<file path="config.mk">
export PLATFORM = ihp-sg13g2
export DESIGN_NAME = flt2fix_seq_flat
export DESIGN_NICKNAME = d
export VERILOG_FILES = /design/src/rtl/flt2fix_seq_if.sv /design/src/rtl/flt2fix_seq.sv /design/src/flat_wrapper.sv
export SDC_FILE = /design/constraint.sdc
export NUM_CORES = 1
export LEC_CHECK = 0
export ABC_AREA = 1
export BUFFER_PORTS_ARGS = -buffer_cell sg13g2_buf_2
export CAP_MARGIN = 25
export CORE_AREA = 20 20 147 175
export CTS_BUF_LIST = sg13g2_buf_8
export DETAILED_ROUTE_END_ITERATION = 16
export DIE_AREA = 0 0 167 195
export SYNTH_ARGS = -nofsm -noshare
export SYNTH_HDL_FRONTEND = slang
export SYNTH_SLANG_ARGS = --single-unit
</file>
<file path="constraint.sdc">
create_clock -name clk -period 3 [get_ports clk]
set_input_delay 0.6 -clock clk [delete_from_list [all_inputs] [get_ports clk]]
set_output_delay 0.6 -clock clk [all_outputs]
set_load 0.02 [all_outputs]
</file>
<file path="src/rtl/flt2fix_seq_if.sv">
// Shared data-memory port used by the flt2fix_seq sequencer (req/gnt handshake,
// byte-wide combinational read, gated write strobe).
interface flt2fix_seq_if #(
  parameter int unsigned AW = 8
);
  logic          mem_req;
  logic          mem_gnt;
  logic [AW-1:0] mem_addr;
  logic [7:0]    mem_rd_data;
  logic          mem_wr_en;
  logic [7:0]    mem_wr_data;

  modport master (
    output mem_req, mem_addr, mem_wr_en, mem_wr_data,
    input  mem_gnt, mem_rd_data
  );

  modport slave (
    input  mem_req, mem_addr, mem_wr_en, mem_wr_data,
    output mem_gnt, mem_rd_data
  );
endinterface

</file>
<file path="src/rtl/flt2fix_seq.sv">
// Half-precision float -> signed 8.8 fixed-point sequencer on a shared byte memory.
// Define FLT2FIX_ROUND_EN for round-to-nearest-even instead of truncation.
module flt2fix_seq #(
  parameter int unsigned SRC_ADDR = 4,
  parameter int unsigned DST_ADDR = 6,
  parameter int unsigned AW       = 8
) (
  input  logic                clk,
  input  logic                reset,
  input  logic                start,
  output logic                done,
  output logic                busy,
  flt2fix_seq_if.master       mem
);

  typedef enum logic [3:0] {
    IDLE, RD_LO, RD_HI, CLASSIFY, SHIFT, SIGN, WR_LO, WR_HI, DONE
  } state_t;

  state_t      state_q, state_d;
  logic [7:0]  lo_q, hi_q;
  logic        sgn_q;
  logic [15:0] mag_q;
  logic [3:0]  cnt_q;
  logic        left_q;
  logic [15:0] res_q;

  logic        f_sgn;
  logic [4:0]  f_exp;
  logic [10:0] f_man;
  logic [15:0] cls_mag;
  logic [3:0]  cls_n;
  logic        cls_left;
  logic [15:0] rnd_mag;
  logic [15:0] sgn_res;

  assign f_sgn = hi_q[7];
  assign f_exp = hi_q[6:2];
  assign f_man = {|f_exp, hi_q[1:0], lo_q};

  // Value is man * 2^(exp-17) in 8.8 units; exp<5 would need more than 12 right shifts.
  always_comb begin
    cls_mag  = '0;
    cls_n    = '0;
    cls_left = 1'b0;
    if (f_exp >= 5'd23) begin
      cls_mag = f_sgn ? 16'h8000 : 16'h7FFF;
    end else if (f_exp >= 5'd17) begin
      cls_mag  = {5'b0, f_man};
      cls_n    = 4'(f_exp - 5'd17);
      cls_left = 1'b1;
    end else if (f_exp >= 5'd5) begin
      cls_mag = {5'b0, f_man};
      cls_n   = 4'(5'd17 - f_exp);
    end
  end

`ifdef FLT2FIX_ROUND_EN
  logic guard_q, sticky_q;
  assign rnd_mag = mag_q + {15'b0, guard_q & (sticky_q | mag_q[0])};
`else
  assign rnd_mag = mag_q;
`endif

  always_comb begin
    if (rnd_mag > 16'h7FFF) sgn_res = sgn_q ? 16'h8000 : 16'h7FFF;
    else                    sgn_res = sgn_q ? (~rnd_mag + 16'd1) : rnd_mag;
  end

  always_ff @(posedge clk or posedge reset) begin
    if (reset) state_q <= IDLE;
    else       state_q <= state_d;
  end

  always_ff @(posedge clk or posedge reset) begin
    if (reset) begin
      lo_q     <= '0;
      hi_q     <= '0;
      sgn_q    <= 1'b0;
      mag_q    <= '0;
      cnt_q    <= '0;
      left_q   <= 1'b0;
      res_q    <= '0;
`ifdef FLT2FIX_ROUND_EN
      guard_q  <= 1'b0;
      sticky_q <= 1'b0;
`endif
    end else begin
      case (state_q)
        RD_LO: if (mem.mem_gnt) lo_q <= mem.mem_rd_data;
        RD_HI: if (mem.mem_gnt) hi_q <= mem.mem_rd_data;
        CLASSIFY: begin
          sgn_q  <= f_sgn;
          mag_q  <= cls_mag;
          cnt_q  <= cls_n;
          left_q <= cls_left;
`ifdef FLT2FIX_ROUND_EN
          guard_q  <= 1'b0;
          sticky_q <= 1'b0;
`endif
        end
        SHIFT: begin
          cnt_q <= cnt_q - 4'd1;
          if (left_q) begin
            mag_q <= {mag_q[14:0], 1'b0};
          end else begin
            mag_q <= {1'b0, mag_q[15:1]};
`ifdef FLT2FIX_ROUND_EN
            // Guard holds the most recent bit shifted out, sticky the OR of all older ones.
            guard_q  <= mag_q[0];
            sticky_q <= sticky_q | guard_q;
`endif
          end
        end
        SIGN:    res_q <= sgn_res;
        default: ;
      endcase
    end
  end

  always_comb begin
    state_d         = state_q;
    mem.mem_req     = 1'b0;
    mem.mem_addr    = '0;
    mem.mem_wr_en   = 1'b0;
    mem.mem_wr_data = '0;
    done            = 1'b0;
    busy            = 1'b1;
    case (state_q)
      IDLE: begin
        busy = 1'b0;
        if (start) state_d = RD_LO;
      end
      RD_LO: begin
        mem.mem_req  = 1'b1;
        mem.mem_addr = AW'(SRC_ADDR);
        if (mem.mem_gnt) state_d = RD_HI;
      end
      RD_HI: begin
        mem.mem_req  = 1'b1;
        mem.mem_addr = AW'(SRC_ADDR + 1);
        if (mem.mem_gnt) state_d = CLASSIFY;
      end
      CLASSIFY: state_d = (cls_n == 4'd0) ? SIGN : SHIFT;
      SHIFT:    if (cnt_q == 4'd1) state_d = SIGN;
      SIGN:     state_d = WR_LO;
      WR_LO: begin
        mem.mem_req     = 1'b1;
        mem.mem_addr    = AW'(DST_ADDR);
        mem.mem_wr_data = res_q[7:0];
        mem.mem_wr_en   = mem.mem_gnt;
        if (mem.mem_gnt) state_d = WR_HI;
      end
      WR_HI: begin
        mem.mem_req     = 1'b1;
        mem.mem_addr    = AW'(DST_ADDR + 1);
        mem.mem_wr_data = res_q[15:8];
        mem.mem_wr_en   = mem.mem_gnt;
        if (mem.mem_gnt) state_d = DONE;
      end
      DONE: begin
        done = 1'b1;
        busy = 1'b0;
        if (start) state_d = RD_LO;
      end
      default: state_d = IDLE;
    endcase
  end

endmodule

</file>
<file path="src/flat_wrapper.sv">
// flat-port wrapper written by rule: the top's interface ports become plain ports
module flt2fix_seq_flat 
#(
  parameter int unsigned SRC_ADDR = 4,
  parameter int unsigned DST_ADDR = 6,
  parameter int unsigned AW       = 8
)
  (clk, reset, start, done, busy, mem_mem_req, mem_mem_addr, mem_mem_wr_en, mem_mem_wr_data, mem_mem_gnt, mem_mem_rd_data);
  flt2fix_seq_if #(.AW(AW)) mem_i ();
  input  logic clk;
  input  logic reset;
  input  logic start;
  output logic done;
  output logic busy;
  output wire logic [$bits(mem_i.mem_req)-1:0] mem_mem_req;
  output wire logic [$bits(mem_i.mem_addr)-1:0] mem_mem_addr;
  output wire logic [$bits(mem_i.mem_wr_en)-1:0] mem_mem_wr_en;
  output wire logic [$bits(mem_i.mem_wr_data)-1:0] mem_mem_wr_data;
  input wire logic [$bits(mem_i.mem_gnt)-1:0] mem_mem_gnt;
  input wire logic [$bits(mem_i.mem_rd_data)-1:0] mem_mem_rd_data;
  assign mem_mem_req = mem_i.mem_req;
  assign mem_mem_addr = mem_i.mem_addr;
  assign mem_mem_wr_en = mem_i.mem_wr_en;
  assign mem_mem_wr_data = mem_i.mem_wr_data;
  assign mem_i.mem_gnt = mem_mem_gnt;
  assign mem_i.mem_rd_data = mem_mem_rd_data;
  flt2fix_seq #(.SRC_ADDR(SRC_ADDR), .DST_ADDR(DST_ADDR), .AW(AW)) u_core (.clk(clk), .reset(reset), .start(start), .done(done), .busy(busy), .mem(mem_i));
endmodule
</file>
<file path="ihp-sg13g2_excerpts/config.mk">
# Some lines of ihp-sg13g2/config.mk
# The design's config.mk overrides what is set with ?=.
export DONT_USE_CELLS += \
sg13g2_lgcp_1 \
sg13g2_sighold \
sg13g2_slgcp_1 \
sg13g2_dfrbp_2
export IO_PLACER_V ?= Metal2
export IO_PLACER_H ?= Metal3
export CORE_MARGIN ?= 17.5
export PLACE_DENSITY ?= 0.65
export MIN_ROUTING_LAYER    ?= Metal2
export MAX_ROUTING_LAYER    ?= Metal5
</file>
<file path="ihp-sg13g2_excerpts/tech.lef">
# Some lines of ihp-sg13g2/lef/sg13g2_tech.lef
LAYER Metal2
  TYPE ROUTING ;
  DIRECTION VERTICAL ;
  PITCH 0.48 ;
  WIDTH 0.20 ;
END Metal2
LAYER Metal3
  TYPE ROUTING ;
  DIRECTION HORIZONTAL ;
  PITCH 0.42 ;
  WIDTH 0.20 ;
END Metal3
LAYER Metal4
  TYPE ROUTING ;
  DIRECTION VERTICAL ;
  PITCH 0.48 ;
  WIDTH 0.20 ;
END Metal4
LAYER Metal5
  TYPE ROUTING ;
  DIRECTION HORIZONTAL ;
  PITCH 0.42 ;
  WIDTH 0.20 ;
END Metal5
# Some lines of ihp-sg13g2/lef/sg13g2_stdcell.lef
SITE CoreSite
  CLASS CORE ;
  SIZE 0.48 BY 3.78 ;
END CoreSite
</file>
<file path="ihp-sg13g2_excerpts/setRC.tcl">
# Some lines of ihp-sg13g2/setRC.tcl
# kohm/um and pF/um, for estimates until the routed wires are extracted.
set_layer_rc -layer Metal2 -resistance 2.53519E-03 -capacitance 1.69121E-04
set_layer_rc -layer Metal3 -resistance 1.54329E-03 -capacitance 1.82832E-04
set_layer_rc -layer Metal4 -resistance 6.31424E-04 -capacitance 1.66454E-04
set_layer_rc -layer Metal5 -resistance 6.84051E-04 -capacitance 8.57431E-05
set_wire_rc -signal -resistance 2.07259E-03 -capacitance 1.73072E-04
set_wire_rc -clock -resistance 2.48603E-03 -capacitance 1.44812E-04
</file>
<file path="ihp-sg13g2_excerpts/cells.lib">
/* Parts of the Liberty data used for synthesis and timing (excerpt, values as in the source). It
   holds, for a selection of cell families, the type with the most total area after synthesis (run
   1). Some cells of the worst setup path after synthesis (run 1) are included. Delay tables are
   given for some arcs of that path, cut to the rows and columns near its slews and loads. Other
   cells, attributes and tables are omitted. */
/* ihp-sg13g2/lib/sg13g2_stdcell_typ_1p20V_25C.lib */
library (sg13g2_stdcell_typ_1p20V_25C) {
  delay_model : table_lookup;
  capacitive_load_unit (1,pf);
  leakage_power_unit : "1pW";
  time_unit : "1ns";
  voltage_unit : "1V";
  input_threshold_pct_fall : 50;
  input_threshold_pct_rise : 50;
  nom_temperature : 25;
  nom_voltage : 1.2;
  output_threshold_pct_fall : 50;
  output_threshold_pct_rise : 50;
  slew_lower_threshold_pct_fall : 20;
  slew_lower_threshold_pct_rise : 20;
  slew_upper_threshold_pct_fall : 80;
  slew_upper_threshold_pct_rise : 80;
  operating_conditions (sg13g2_stdcell_typ_1p20V_25C) {
    process : 1;
    temperature : 25;
    voltage : 1.2;
  }
  lu_table_template (TIMING_DELAY_7x7ds1) {
    variable_1 : input_net_transition;
    variable_2 : total_output_net_capacitance;
  }
  cell (sg13g2_dfrbpq_1) {
    area : 48.9888;
    cell_leakage_power : 510.516;
    pin (Q) {
      direction : "output";
      function : "IQ";
      timing () {
        related_pin : "CLK";
        timing_sense : non_unate;
        timing_type : rising_edge;
        cell_rise (TIMING_DELAY_7x7ds1) {
          index_1 ("0.0186, 0.0966");
          index_2 ("0.001, 0.0234");
          values ( \
            "0.156312, 0.221556", \
            "0.193883, 0.259702" \
          );
        }
      }
    }
    pin (CLK) {
      direction : "input";
      capacitance : 0.00276968;
      rise_capacitance : 0.00296935;
      fall_capacitance : 0.00253673;
    }
    pin (D) {
      direction : "input";
      capacitance : 0.00141962;
      rise_capacitance : 0.00140953;
      fall_capacitance : 0.00142972;
    }
    pin (RESET_B) {
      direction : "input";
      capacitance : 0.00508666;
      rise_capacitance : 0.00509659;
      fall_capacitance : 0.00507838;
    }
    ff (IQ,IQN) {
      clear : "RESET_B'";
      clocked_on : "CLK";
      next_state : "D";
    }
  }
  cell (sg13g2_inv_1) {
    area : 5.4432;
    pin (Y) {
      direction : "output";
      function : "!(A)";
      timing () {
        related_pin : "A";
        timing_sense : negative_unate;
        timing_type : combinational;
        cell_rise (TIMING_DELAY_7x7ds1) {
          index_1 ("0.0186, 0.0966, 0.174");
          index_2 ("0.001, 0.0234");
          values ( \
            "0.0205647, 0.0848969", \
            "0.0398334, 0.127379", \
            "0.0494593, 0.16103" \
          );
        }
      }
    }
    pin (A) {
      direction : "input";
      capacitance : 0.00286745;
      rise_capacitance : 0.0029192;
      fall_capacitance : 0.00281571;
    }
  }
  cell (sg13g2_inv_2) {
    area : 7.2576;
    pin (Y) {
      direction : "output";
      function : "!(A)";
      timing () {
        related_pin : "A";
        timing_sense : negative_unate;
        timing_type : combinational;
        cell_fall (TIMING_DELAY_7x7ds1) {
          index_1 ("0.0966, 0.174, 0.3294, 0.6408");
          index_2 ("0.001, 0.0468");
          values ( \
            "0.0342181, 0.117249", \
            "0.0429622, 0.15119", \
            "0.0539328, 0.201876", \
            "0.0687964, 0.27678" \
          );
        }
      }
    }
    pin (A) {
      direction : "input";
      capacitance : 0.00567488;
      rise_capacitance : 0.0057764;
      fall_capacitance : 0.00557335;
    }
  }
  cell (sg13g2_nand2_1) {
    area : 7.2576;
    cell_leakage_power : 81.2456;
    pin (Y) {
      direction : "output";
      function : "!(A*B)";
      timing () {
        related_pin : "A";
        timing_sense : negative_unate;
        timing_type : combinational;
        cell_fall (TIMING_DELAY_7x7ds1) {
          index_1 ("0.0186, 0.0966");
          index_2 ("0.001, 0.0234, 0.039");
          values ( \
            "0.0301493, 0.124142, 0.187883", \
            "0.0529312, 0.165599, 0.230177" \
          );
        }
      }
      timing () {
        related_pin : "B";
        timing_sense : negative_unate;
        timing_type : combinational;
        cell_fall (TIMING_DELAY_7x7ds1) {
          index_1 ("0.0186, 0.0966, 0.174");
          index_2 ("0.001, 0.0234");
          values ( \
            "0.0350609, 0.128175", \
            "0.0596944, 0.16506", \
            "0.0739712, 0.196359" \
          );
        }
      }
    }
    pin (A) {
      direction : "input";
      capacitance : 0.00288593;
      rise_capacitance : 0.00292764;
      fall_capacitance : 0.00284422;
    }
    pin (B) {
      direction : "input";
      capacitance : 0.00297812;
      rise_capacitance : 0.00309603;
      fall_capacitance : 0.0028602;
    }
  }
  cell (sg13g2_nor2_1) {
    area : 7.2576;
    pin (Y) {
      direction : "output";
      function : "!(A+B)";
      timing () {
        related_pin : "B";
        timing_sense : negative_unate;
        timing_type : combinational;
        cell_rise (TIMING_DELAY_7x7ds1) {
          index_1 ("0.0186, 0.0966, 0.174");
          index_2 ("0.001, 0.0234");
          values ( \
            "0.0354437, 0.167884", \
            "0.0583183, 0.203188", \
            "0.0706742, 0.236449" \
          );
        }
      }
    }
    pin (A) {
      direction : "input";
      capacitance : 0.00304068;
      rise_capacitance : 0.00301218;
      fall_capacitance : 0.00306918;
    }
    pin (B) {
      direction : "input";
      capacitance : 0.00291906;
      rise_capacitance : 0.00299277;
      fall_capacitance : 0.00284534;
    }
  }
  cell (sg13g2_o21ai_1) {
    area : 9.072;
    cell_leakage_power : 126.64;
    pin (Y) {
      direction : "output";
      function : "!((A1+A2)*B1)";
      timing () {
        related_pin : "A2";
        timing_sense : negative_unate;
        timing_type : combinational;
        cell_rise (TIMING_DELAY_7x7ds1) {
          index_1 ("0.0186, 0.0966");
          index_2 ("0.001, 0.0234");
          values ( \
            "0.0584838, 0.216364", \
            "0.0878974, 0.251992" \
          );
        }
      }
    }
    pin (A1) {
      direction : "input";
      capacitance : 0.00337155;
      rise_capacitance : 0.00346418;
      fall_capacitance : 0.00327892;
    }
    pin (A2) {
      direction : "input";
      capacitance : 0.0033406;
      rise_capacitance : 0.00352754;
      fall_capacitance : 0.00315366;
    }
    pin (B1) {
      direction : "input";
      capacitance : 0.00320963;
      rise_capacitance : 0.00329962;
      fall_capacitance : 0.00311964;
    }
  }
}
</file>
* Cells and area after synthesis (run 1), for the excerpt's cell types
** Cells by type
- dfrbpq_1 :: count 58, area 2841.4 um^2
- nand2_1 :: count 87, area 631.4 um^2
- o21ai_1 :: count 69, area 626.0 um^2
- nor2_1 :: count 49, area 355.6 um^2
- inv_1 :: count 57, area 310.3 um^2
- inv_2 :: count 8, area 58.1 um^2
- types not in the excerpt (19) :: count 140, area 1416.4 um^2
- total :: count 468, area 6239.1 um^2

* Worst setup path after synthesis (run 1), arc by arc
OpenSTA, ideal clock, no wires.
** Start of the path
- Kind :: reg-to-output
- Clock arrival at the launching flip-flop :: 0.0000 ns
** Arc by arc
- dfrbpq_1 :: arc CLK -> Q, edges rise -> rise, input slew 0.0000 ns, load 0.0152 pF, cell delay 0.1885 ns
- nand2_1 :: arc B -> Y, edges rise -> fall, input slew 0.0715 ns, load 0.0028 pF, cell delay 0.0600 ns
- inv_1 :: arc A -> Y, edges fall -> rise, input slew 0.0386 ns, load 0.0146 pF, cell delay 0.0682 ns
- nand2_1 :: arc A -> Y, edges rise -> fall, input slew 0.0694 ns, load 0.0114 pF, cell delay 0.0943 ns
- nor2_1 :: arc B -> Y, edges fall -> rise, input slew 0.0825 ns, load 0.0204 pF, cell delay 0.1778 ns
- inv_2 :: arc A -> Y, edges rise -> fall, input slew 0.1867 ns, load 0.0155 pF, cell delay 0.0790 ns
- o21ai_1 :: arc A2 -> Y, edges fall -> rise, input slew 0.0573 ns, load 0.0200 pF, cell delay 0.2096 ns
** End of the path
- Data arrival time :: 0.8775 ns
- Required time :: 2.4000 ns
- Path slack :: 1.5225 ns

==> results of run 1 <==
report_power, final:
group | internal [mW] | switching (mW) | total [mW]
clock network | 0.417 | 0.230 | 0.647
logic | 0.489 | 0.879 | 1.37
registers | 1.56 | 0.178 | 1.74
total | 2.47 | 1.29 | 3.76
metal layers:
| metal | up-vias | GRT usage | share of wire |
|---|---|---|---|
| Metal3 | 51 | 0.0790 | 0.44 |
| Metal2 | 1455 | 0.121 | 0.54 |
| Metal4 | 4 | 0 | 0.012 |
| Metal5 | - | 0 | 0.00069 |
| Metal1 | 1667 | - | - |
layout make-up:
class                           instances  area, um^2
Clock buffer                           17         401
Inverter                               66         379
Tie cell                                5        36.3
Multi-Input combinational cell        318        2750
Sequential cell                        58        2840
Timing Repair Buffer                   59         475
Fill cell                            1283       12200
Clock inverter                          6        32.7
critical path: stages, from the launching register on:
cell and delay (ns):
dfrbpq_1 0.22, nand2_1 0.06, inv_1 0.09, nand2_1 0.13
nor2_1 0.27, inv_2 0.12, o21ai_1 0.11, buf_2 0.12
synth_stat cells (3+ instances only):
master and count:
nand2b_1 4, nand2_2 3, inv_2 8, xor2_1 4
dfrbpq_1 58, o21ai_1 69, nand2_1 87, buf_2 6
xnor2_1 6, nand3_1 22, buf_1 15, nor3_1 5
a21oi_1 34, a22oi_1 17, inv_1 57, nor2b_1 8
nor2_2 6, nor2_1 49
how the worst min path moves through the flow:
stage,start,endpoint,slack (ns)
2_1_floorplan,u_core.hi_q[0],u_core.hi_q[0],0.27
3_3_place_gp,u_core.hi_q[0],u_core.hi_q[0],0.28
3_5_place_dp,u_core.hi_q[0],u_core.hi_q[0],0.28
4_1_cts,u_core.hi_q[0],u_core.hi_q[0],0.29
5_1_grt,u_core.hi_q[1],u_core.hi_q[1],0.30
6_report,u_core.hi_q[0],u_core.hi_q[0],0.28
flip-flops by register name, summed over array words and instances (netlist names):
name            cells
u_core.lo_q         8
u_core.cnt_q        4
u_core.res_q       16
u_core.state_q      4
u_core.sgn_q        1
u_core.left_q       1
u_core.hi_q         8
u_core.mag_q       16
through the flow:
step / util / instances
after CTS: 0.361 / 529
final: 0.361 / 529
after detailed placement: 0.338 / 506
after global routing: 0.361 / 529
after floorplan: - / 472
after global placement: 0.338 / 506
cells by family (layout without fill, tap and decap cells):
family	count (synthesis)	in the layout
AND/OR/NAND/NOR	186	186
AO/OA/AOI/OAI	122	122
buffers and inverters	91	148
flip-flops	58	58
XOR/XNOR	10	10
other	1	5
==> results.py, run 1 <==
metrics = {
    "worst_setup_path": {
        "crit_fanout": 6,
        "cp-end-kind": "output port",
        "crit_start": "u_core.state_q[2]",
        "critPathCapture": "mem_mem_wr_data[1]",
        "criticalPathCategory": "reg -> out",
        "r2r-end": "u_core.mag_q[5]",
        "start_kind": "flop",
        "worstRegToRegCells": 8,
        "crit_required_ns": 2.40,
        "crit_arrival_ns": 1.34,
        "r2r-start": "u_core.state_q[3]",
        "reg2reg_slack_ns": 1.47,
    },
    "routing": {
        "vias": 3177,
        "dr_wl_metal4_um": 144,
        "wl_per_cell_um": 21.8,
        "drtIter0Drc": 159,
        "vias_per_cell": 6.01,
        "ant_nets": 0,
        "first_pass_iters": 4,
        "wl_metal3_mm": 5.12,
        "routed_wl_mm": 11.5,
        "drc_errors": 0,
        "drt-metal2-wl_mm": 6.26,
    },
    "min_path": {
        "min_path_cells": 2,
        "worstHoldPathType": "reg -> reg",
    },
    "die": {
        "num_io_pins": 32,
        "num_rows": 40,
        "die_area_um2": 32600,
        "coreArea_um2": 19200,
        "die_x_um": 167,
        "start_util": 0.326,
        "die_y_um": 195,
        "n_tap_cell": 0,
    },
    "pwr": {
        "worst_ir_drop_vdd_uv": 8740,
        "total_power_mw": 3.76,
        "power_density_nw_per_um2": 543,
        "p_leak_nw": 790,
    },
    "outcome": {
        "failed_checks": "max-fanout violations",
        "status": "finished with violations",
    },
    "timing": {
        "drv_fanout": 1,
        "skew_ns": 0.00449,
        "fmax_ghz": 0.516,
        "tns_ns": 0,
        "fin_crit_ns": 1.94,
        "slew_headroom": 0.851,
        "fin_crit_sh": 0.646,
        "setup_ws_ns": 1.06,
        "report.final.slew_viol_count": 0,
        "finalHoldViolCount": 0,
        "setup_viol": 0,
        "worstMarginPinSlew_ns": 0.373,
        "rsz0062_at_grt": "false",
        "whs_ns": 0.284,
    },
    "yosys": {
        "synth-xor-area-share": 0.0233,
        "yosys.area.top_type": "dfrbpq_1",
        "synth_area_um2": 6240,
        "syn_inst": 468,
        "synth_ff_type": "dfrbpq_1",
        "yosys-mux-area-fraction": 0,
        "ys_types": 25,
        "synth_top_cells_by_area": "dfrbpq_1 (46%), nand2_1 (10%), o21ai_1 (10%)",
        "yosys_warnings": 1,
        "synth_comb_area_leader": "simple AND/OR/NAND/NOR gates",
        "ys_ff_latch": 58,
        "synth_seq_area_share": 0.455,
        "synth-compound-area-share": 0.183,
        "avgSynthCellArea_um2": 13.3,
        "yosys.area_share.simple": 0.234,
        "synth_top_area_frac": 0.455,
    },
    "placement": {
        "gp_congestion": 0.490,
        "dp_slack_ns": 1.29,
        "placed_area_um2": 6480,
        "port_buffers": 26,
        "post-dp-hpwl_mm": 9.11,
    },
    "global_routing": {
        "gr-total-overflow": 0,
        "grt_pass1_vias": 3133,
        "grt_max_degree": 17,
        "grt_pass1_wl_mm": 18.6,
        "grt_usage": 0.0488,
        "antenna_found_initial": 0,
    },
    "clock_network": {
        "cts_max_path_buffers": 2,
        "postCtsHoldBufs": 0,
        "cts_inserted_buffers": 17,
        "clkTransAtPathRegs_ns": 0.03,
        "clock_latency_ns": 0.22,
        "cts-root-buf": "buf_8",
        "clock-sinks": 58,
        "cts_resized": 0,
        "cts_setup_buffers": 0,
        "cts_tree": "done",
        "htreeDepth": 4,
    },
    "finish": {
        "fin_area_um2": 6920,
        "drive_above_1_share": 0.115,
        "layout_common_cells": "nand2_1 (87), o21ai_1 (69), inv_1 (63), dfrbpq_1 (58), nor2_1 (49)",
        "final_common_cell": "nand2_1",
        "layout.nets": 537,
        "area_delta_synth_final_pct": 10.8,
        "antenna_cells": 0,
    },
    "run": {
        "drv_cap": 0,
    },
}
No activity file was read; power rests on OpenSTA's default activity.
==> inputs of run 2 (changes only) <==
--- a/config.mk
+++ b/config.mk
@@ -5,13 +5,13 @@
 export SDC_FILE = /design/constraint.sdc
 export NUM_CORES = 1
 export LEC_CHECK = 0
-export ABC_AREA = 1
+export ABC_AREA = 0
 export BUFFER_PORTS_ARGS = -buffer_cell sg13g2_buf_2
 export CAP_MARGIN = 25
-export CORE_AREA = 20 20 147 175
+export CORE_AREA = 20 20 151 180
 export CTS_BUF_LIST = sg13g2_buf_8
 export DETAILED_ROUTE_END_ITERATION = 16
-export DIE_AREA = 0 0 167 195
+export DIE_AREA = 0 0 171 200
 export SYNTH_ARGS = -nofsm -noshare
 export SYNTH_HDL_FRONTEND = slang
 export SYNTH_SLANG_ARGS = --single-unit
==> constraint.sdc (replaced) <==
create_clock -name clk -period 1.98 [get_ports clk]
set_input_delay 0.396 -clock clk [delete_from_list [all_inputs] [get_ports clk]]
set_output_delay 0.396 -clock clk [all_outputs]
set_load 0.02 [all_outputs]
==> run 2 against run 1 <==
The flow still finishes with violations (max-fanout violations). Clock-buffer cell count unchanged. Die area grew 5.0%. Sequential cell count unchanged. Synthesized cell count is 5.3% lower. Combinational power grew 60%. Global-route usage hardly changed. Clock skew about the same. Largest power group unchanged. Critical endpoint is now mem_mem_wr_data[0]. Power is 56% higher.
==> results.py, run 2 <==
metrics = {
    "routing": {
        "first_pass_iters": 4,
        "wl_per_cell_um": 24.8,
        "drt-metal2-wl_mm": 6.35,
        "dr_wl_metal4_um": 424,
        "drtIter0Drc": 178,
        "vias": 3114,
        "routed_wl_mm": 12.0,
        "ant_nets": 0,
        "drc_errors": 0,
        "wl_metal3_mm": 5.24,
        "vias_per_cell": 6.42,
    },
    "yosys": {
        "synth_ff_type": "dfrbpq_1",
        "syn_inst": 443,
        "synth_seq_area_share": 0.429,
        "yosys.area_share.simple": 0.228,
        "ys_top_cells_by_count": "dfrbpq_1 (58), o21ai_1 (54), nand2_1 (43)",
        "ys_types": 30,
        "synth_area_um2": 6630,
        "avgSynthCellArea_um2": 15.0,
        "yosys.area.top_type": "dfrbpq_1",
        "yosys-mux-area-fraction": 0.0822,
        "synth-xor-area-share": 0.00438,
        "synth_top_cells_by_area": "dfrbpq_1 (43%), mux2_1 (8.2%), o21ai_1 (7.4%)",
        "synth-compound-area-share": 0.167,
        "synth_most_common_cell": "dfrbpq_1",
        "synth_comb_area_leader": "simple AND/OR/NAND/NOR gates",
        "yosys_warnings": 1,
        "synth_top_area_frac": 0.429,
        "ys_ff_latch": 58,
    },
    "worst_setup_path": {
        "r2r-end": "u_core.state_q[1]",
        "worstRegToRegCells": 5,
        "crit_fanout": 8,
        "reg2reg_slack_ns": 0.49,
        "crit_arrival_ns": 1.27,
        "criticalPathCategory": "reg -> out",
        "critPathCapture": "mem_mem_wr_data[0]",
        "r2r-start": "u_core.state_q[0]",
        "crit_start": "u_core.state_q[1]",
        "start_kind": "flop",
        "crit_required_ns": 1.58,
        "cp-end-kind": "output port",
    },
    "pwr": {
        "p_int_mw": 3.97,
        "p_sw_mw": 1.90,
        "switching_share": 0.323,
        "clockPowerShare": 0.165,
        "total_power_mw": 5.87,
        "power_density_nw_per_um2": 821,
        "pwr-share-seq": 0.461,
        "p_leak_nw": 850,
        "worst_ir_drop_vdd_uv": 6490,
        "combPwrFrac": 0.374,
    },
    "placement": {
        "post-dp-hpwl_mm": 9.46,
        "gp_congestion": 0.482,
        "port_buffers": 26,
    },
    "die": {
        "coreArea_um2": 20200,
        "die_y_um": 200,
        "num_io_pins": 32,
        "start_util": 0.327,
        "die_area_um2": 34200,
        "n_tap_cell": 0,
        "die_x_um": 171,
        "num_rows": 41,
    },
    "global_routing": {
        "gr-total-overflow": 0,
        "grt_max_degree": 17,
        "grt_pass1_wl_mm": 19.0,
        "antenna_found_initial": 0,
        "grt_pass1_vias": 3119,
        "grt_usage": 0.0491,
    },
    "outcome": {
        "status": "finished with violations",
        "failed_checks": "max-fanout violations",
    },
    "timing": {
        "report.final.slew_viol_count": 0,
        "worstMarginPinSlew_ns": 0.409,
        "drv_fanout": 1,
        "finalHoldViolCount": 0,
        "skew_ns": 0.00442,
        "setup_viol": 0,
        "fin_crit_sh": 0.839,
        "rsz0062_at_grt": "false",
        "tns_ns": 0,
        "fmax_ghz": 0.602,
        "fin_crit_ns": 1.66,
        "slew_headroom": 0.837,
        "whs_ns": 0.282,
    },
    "clock_network": {
        "cts_max_path_buffers": 2,
        "postCtsHoldBufs": 0,
        "clkTransAtPathRegs_ns": 0.03,
        "clock_latency_ns": 0.22,
        "cts_tree": "done",
        "cts_inserted_buffers": 17,
        "cts_resized": 0,
        "htreeDepth": 4,
        "cts_setup_buffers": 0,
        "clock-sinks": 58,
        "cts-root-buf": "buf_8",
    },
    "finish": {
        "drive_above_1_share": 0.101,
        "top_regs": "u_core.mag_q x16, u_core.res_q x16",
        "layout.nets": 493,
        "antenna_cells": 0,
        "layout_common_cells": "dfrbpq_1 (58), o21ai_1 (54), nand2_1 (43), buf_1 (43), nor2_1 (32)",
        "final_common_cell": "dfrbpq_1",
        "area_delta_synth_final_pct": 8.00,
    },
    "min_path": {
        "min_path_cells": 2,
        "worstHoldPathType": "reg -> reg",
    },
    "run": {
        "drv_cap": 0,
    },
}
-- run 2: cell count changes after synthesis, moves of 11 or more --
| cell | previous run | this run |
|---|---|---|
| nor2_1 | 49 | 32 |
| nand2_1 | 87 | 43 |
| a21oi_1 | 34 | 23 |
| o21ai_1 | 69 | 54 |
| buf_1 | 15 | 37 |
| mux2_1 | 0 | 30 |
| inv_1 | 57 | 15 |
| nor2b_1 | 8 | 19 |
| a21o_1 | 2 | 14 |
-- run 2: routing by layer --
metal,GRT usage,part of all wire
Metal2,0.124,0.53
Metal3,0.0777,0.44
Metal4,0,0.035
Metal5,0,0.00033
-- run 2: area by class of cell --
type / instances / area (um^2)
clock buffers: 17 / 401
repair buffers: 70 / 557
flip-flops and latches: 58 / 2840
fillers: 1315 / 13100
inverters: 16 / 92.5
tie cells: 5 / 36.3
clock inverters: 6 / 32.7
multi-input cells: 313 / 3200
-- run 2: cells by family (layout without fill, tap and decap cells) --
family,count (synthesis),after routing
and+or+nand+nor,171,171
AOI/OAI and AO/OA,110,110
buffers and inverters,71,109
DFF,58,58
muxes,30,30
xor gates and xnor gates,2,2
other,1,5
-- run 2: worst min-delay path by stage --
stage,start,endpoint,slack [ns]
after floorplan,u_core.res_q[2],u_core.res_q[2],0.26
after global placement,u_core.res_q[4],u_core.res_q[4],0.27
after CTS,u_core.res_q[2],u_core.res_q[2],0.28
final,u_core.res_q[14],u_core.res_q[14],0.28
after detailed placement,u_core.res_q[2],u_core.res_q[2],0.28
after global routing,u_core.res_q[2],u_core.res_q[2],0.30
-- run 2: power groups by stage --
| stage | logic (mW) | registers (mW) | clock network [mW] |
|---|---|---|---|
| after floorplan | 1.99 | 2.49 | 0 |
| after global placement | 2.14 | 2.72 | 0 |
| after detailed placement | 2.18 | 2.73 | 0 |
| after CTS | 2.19 | 2.72 | 0.991 |
| after global routing | 2.44 | 2.77 | 1.04 |
| final | 2.19 | 2.71 | 0.970 |
-- run 2: critical path, stage by stage, from the launching register on --
cell and delay (ns):
dfrbpq_1 0.21, buf_1 0.17, nor2b_1 0.15, nand2_1 0.13, buf_1 0.18, nor2_1 0.09
buf_2 0.11
-- run 2: stage by stage --
stage                     utilization  area, um^2  setup slack, ns  std cells
after floorplan                     -        6660            0.359        447
after global placement          0.332        6720            0.508        462
after detailed placement        0.332        6720            0.526        462
after CTS                       0.354        7160            0.294        485
after global routing            0.354        7160            0.196        485
final                           0.354        7160            0.318        485
==> inputs of run 3 (changes only) <==
==> constraint.sdc (replaced) <==
create_clock -name clk -period 1.7 [get_ports clk]
set_input_delay 0.34 -clock clk [delete_from_list [all_inputs] [get_ports clk]]
set_output_delay 0.34 -clock clk [all_outputs]
set_load 0.02 [all_outputs]
==> run 3 against run 2 <==
The flow still finishes with violations (max-fanout violations). Register-to-register slack got worse by 0.27 ns. Power increased by 17%. Clock-buffer cell count unchanged. Sequential cell count unchanged. Final area increased by 0.81%. Highest routed layer unchanged.
==> results.py, run 3 (synthesis results as in run 2) <==
metrics = {
    "clock_network": {
        "clkTransAtPathRegs_ns": 0.03,
        "cts_max_path_buffers": 2,
        "postCtsHoldBufs": 0,
        "htreeDepth": 4,
        "clock-sinks": 58,
        "cts_tree": "done",
        "cts-root-buf": "buf_8",
        "cts_setup_buffers": 0,
        "clock_latency_ns": 0.23,
        "cts_resized": 0,
        "cts_inserted_buffers": 17,
    },
    "outcome": {
        "failed_checks": "max-fanout violations",
        "status": "finished with violations",
    },
    "routing": {
        "vias": 3099,
        "ant_nets": 0,
        "drc_errors": 0,
        "wl_per_cell_um": 24.4,
        "routed_wl_mm": 11.9,
        "drtIter0Drc": 228,
        "vias_per_cell": 6.32,
        "first_pass_iters": 4,
    },
    "timing": {
        "slew_headroom": 0.834,
        "skew_ns": 0.0118,
        "finalHoldViolCount": 0,
        "fmax_ghz": 0.678,
        "worstMarginPinSlew_ns": 0.417,
        "fin_crit_sh": 0.868,
        "rsz0062_at_grt": "false",
        "fin_crit_ns": 1.48,
        "tns_ns": 0,
        "drv_fanout": 1,
        "setup_viol": 0,
        "report.final.slew_viol_count": 0,
    },
    "worst_setup_path": {
        "worst-path-buf-inv": 0,
        "crit_top_cell": "mux2_1",
        "crit_slowest_cell": "a221oi_1",
        "criticalPathCategory": "reg -> reg",
        "cp-end-kind": "flop",
        "critPathCapture": "u_core.state_q[1]",
        "cpPeakStageDelay_ns": 0.36,
        "crit_family": "multiplexers",
        "crit_start": "u_core.state_q[0]",
        "reg2reg_slack_ns": 0.22,
        "r2r-start": "u_core.state_q[0]",
        "r2r-end": "u_core.state_q[1]",
        "worstRegToRegCells": 5,
        "crit_fanout": 7,
        "crit_chain": "nor2b_1 -> mux2_1 -> a221oi_1 -> mux2_1 -> a21o_1",
        "crit_required_ns": 1.81,
        "crit_arrival_ns": 1.58,
        "path_depth": 5,
        "start_kind": "flop",
    },
    "die": {
        "coreArea_um2": 20200,
        "start_util": 0.327,
        "die_area_um2": 34200,
        "die_x_um": 171,
        "die_y_um": 200,
        "num_rows": 41,
        "num_io_pins": 32,
        "n_tap_cell": 0,
    },
    "pwr": {
        "worst_ir_drop_vdd_uv": 12200,
        "p_leak_nw": 845,
        "power_density_nw_per_um2": 951,
    },
    "finish": {
        "layout.nets": 498,
        "regArea_um2": 2840,
        "drive_above_1_share": 0.112,
        "top_regs": "u_core.mag_q x16, u_core.res_q x16",
        "multi_input_area_um2": 3200,
        "fin_cells": 490,
        "nFillCells": 1326,
        "layout_common_cells": "dfrbpq_1 (58), o21ai_1 (54), nand2_1 (43), buf_1 (42), nor2_1 (32)",
        "area_delta_synth_final_pct": 8.87,
        "final_common_cell": "dfrbpq_1",
        "antenna_cells": 0,
    },
    "global_routing": {
        "antenna_found_initial": 0,
        "top_usage_layer": "Metal2",
        "gr-total-overflow": 0,
        "use_metal4": 0.000267,
        "metal3_usage": 0.0759,
        "grt_usage": 0.0492,
        "grt_pass1_wl_mm": 19.1,
        "grt_max_degree": 17,
        "grt_pass1_vias": 3135,
        "gr-usage-metal2": 0.127,
    },
    "placement": {
        "port_buffers": 26,
        "post-dp-hpwl_mm": 9.31,
        "gp_congestion": 0.485,
        "dp_cells": 467,
    },
    "run": {
        "drv_cap": 0,
    },
    "min_path": {
        "worstHoldPathType": "reg -> reg",
    },
}
[run 3: cell types whose count changed in the layout (fill, tap and decap cells not counted), sizes merged]
cell	delta
buf	+5
[run 3: worst min-delay path by stage]
stage | startpoint | to | slack, ns | cells past startpoint
3_5_place_dp | u_core.res_q[2] | u_core.res_q[2] | 0.27 | 2
3_3_place_gp | u_core.res_q[2] | u_core.res_q[2] | 0.27 | 2
2_1_floorplan | u_core.res_q[2] | u_core.res_q[2] | 0.26 | 2
6_report | u_core.res_q[3] | u_core.res_q[3] | 0.28 | 2
4_1_cts | mem_mem_rd_data[3] | u_core.hi_q[3] | 0.27 | 3
5_1_grt | mem_mem_rd_data[3] | u_core.hi_q[3] | 0.29 | 3
[run 3: worst min-delay path: stages (launching register included)]
cell and delay (ns):
dfrbpq_1 0.17, nand2_1 0.03, o21ai_1 0.04
[run 3: power breakdown]
part	internal (mW)	switching, mW
clock network	0.735	0.407
registers	2.75	0.400
logic	1.17	1.40
[run 3: cell type report]
cell class | count | area share
Multi-Input combinational cell | 313 | 0.443
Tie cell | 5 | 0.00503
Inverter | 16 | 0.0128
Timing Repair Buffer | 75 | 0.0853
Clock buffer | 17 | 0.0556
Sequential cell | 58 | 0.394
Clock inverter | 6 | 0.00453
[run 3: through the flow]
stage / instance area [um^2] / setup slack (ns) / power, mW / util / hold slack (ns)
finish: 7210 / 0.225 / 6.86 / 0.357 / 0.279
global route: 7210 / 0.106 / 7.31 / 0.357 / 0.286
CTS: 7210 / 0.208 / 6.90 / 0.357 / 0.274
detailed placement: 6780 / 0.255 / 5.73 / 0.335 / 0.275
global placement: 6780 / 0.325 / 5.66 / 0.335 / 0.272
floorplan: 6660 / 0.135 / 5.21 / - / 0.260
[run 3: routing by layer]
layer | vias to the layer above | routed length [um]
Metal2 | 1371 | 6500
Metal5 | - | 6
Metal1 | 1645 | -
Metal3 | 81 | 5130
Metal4 | 2 | 295
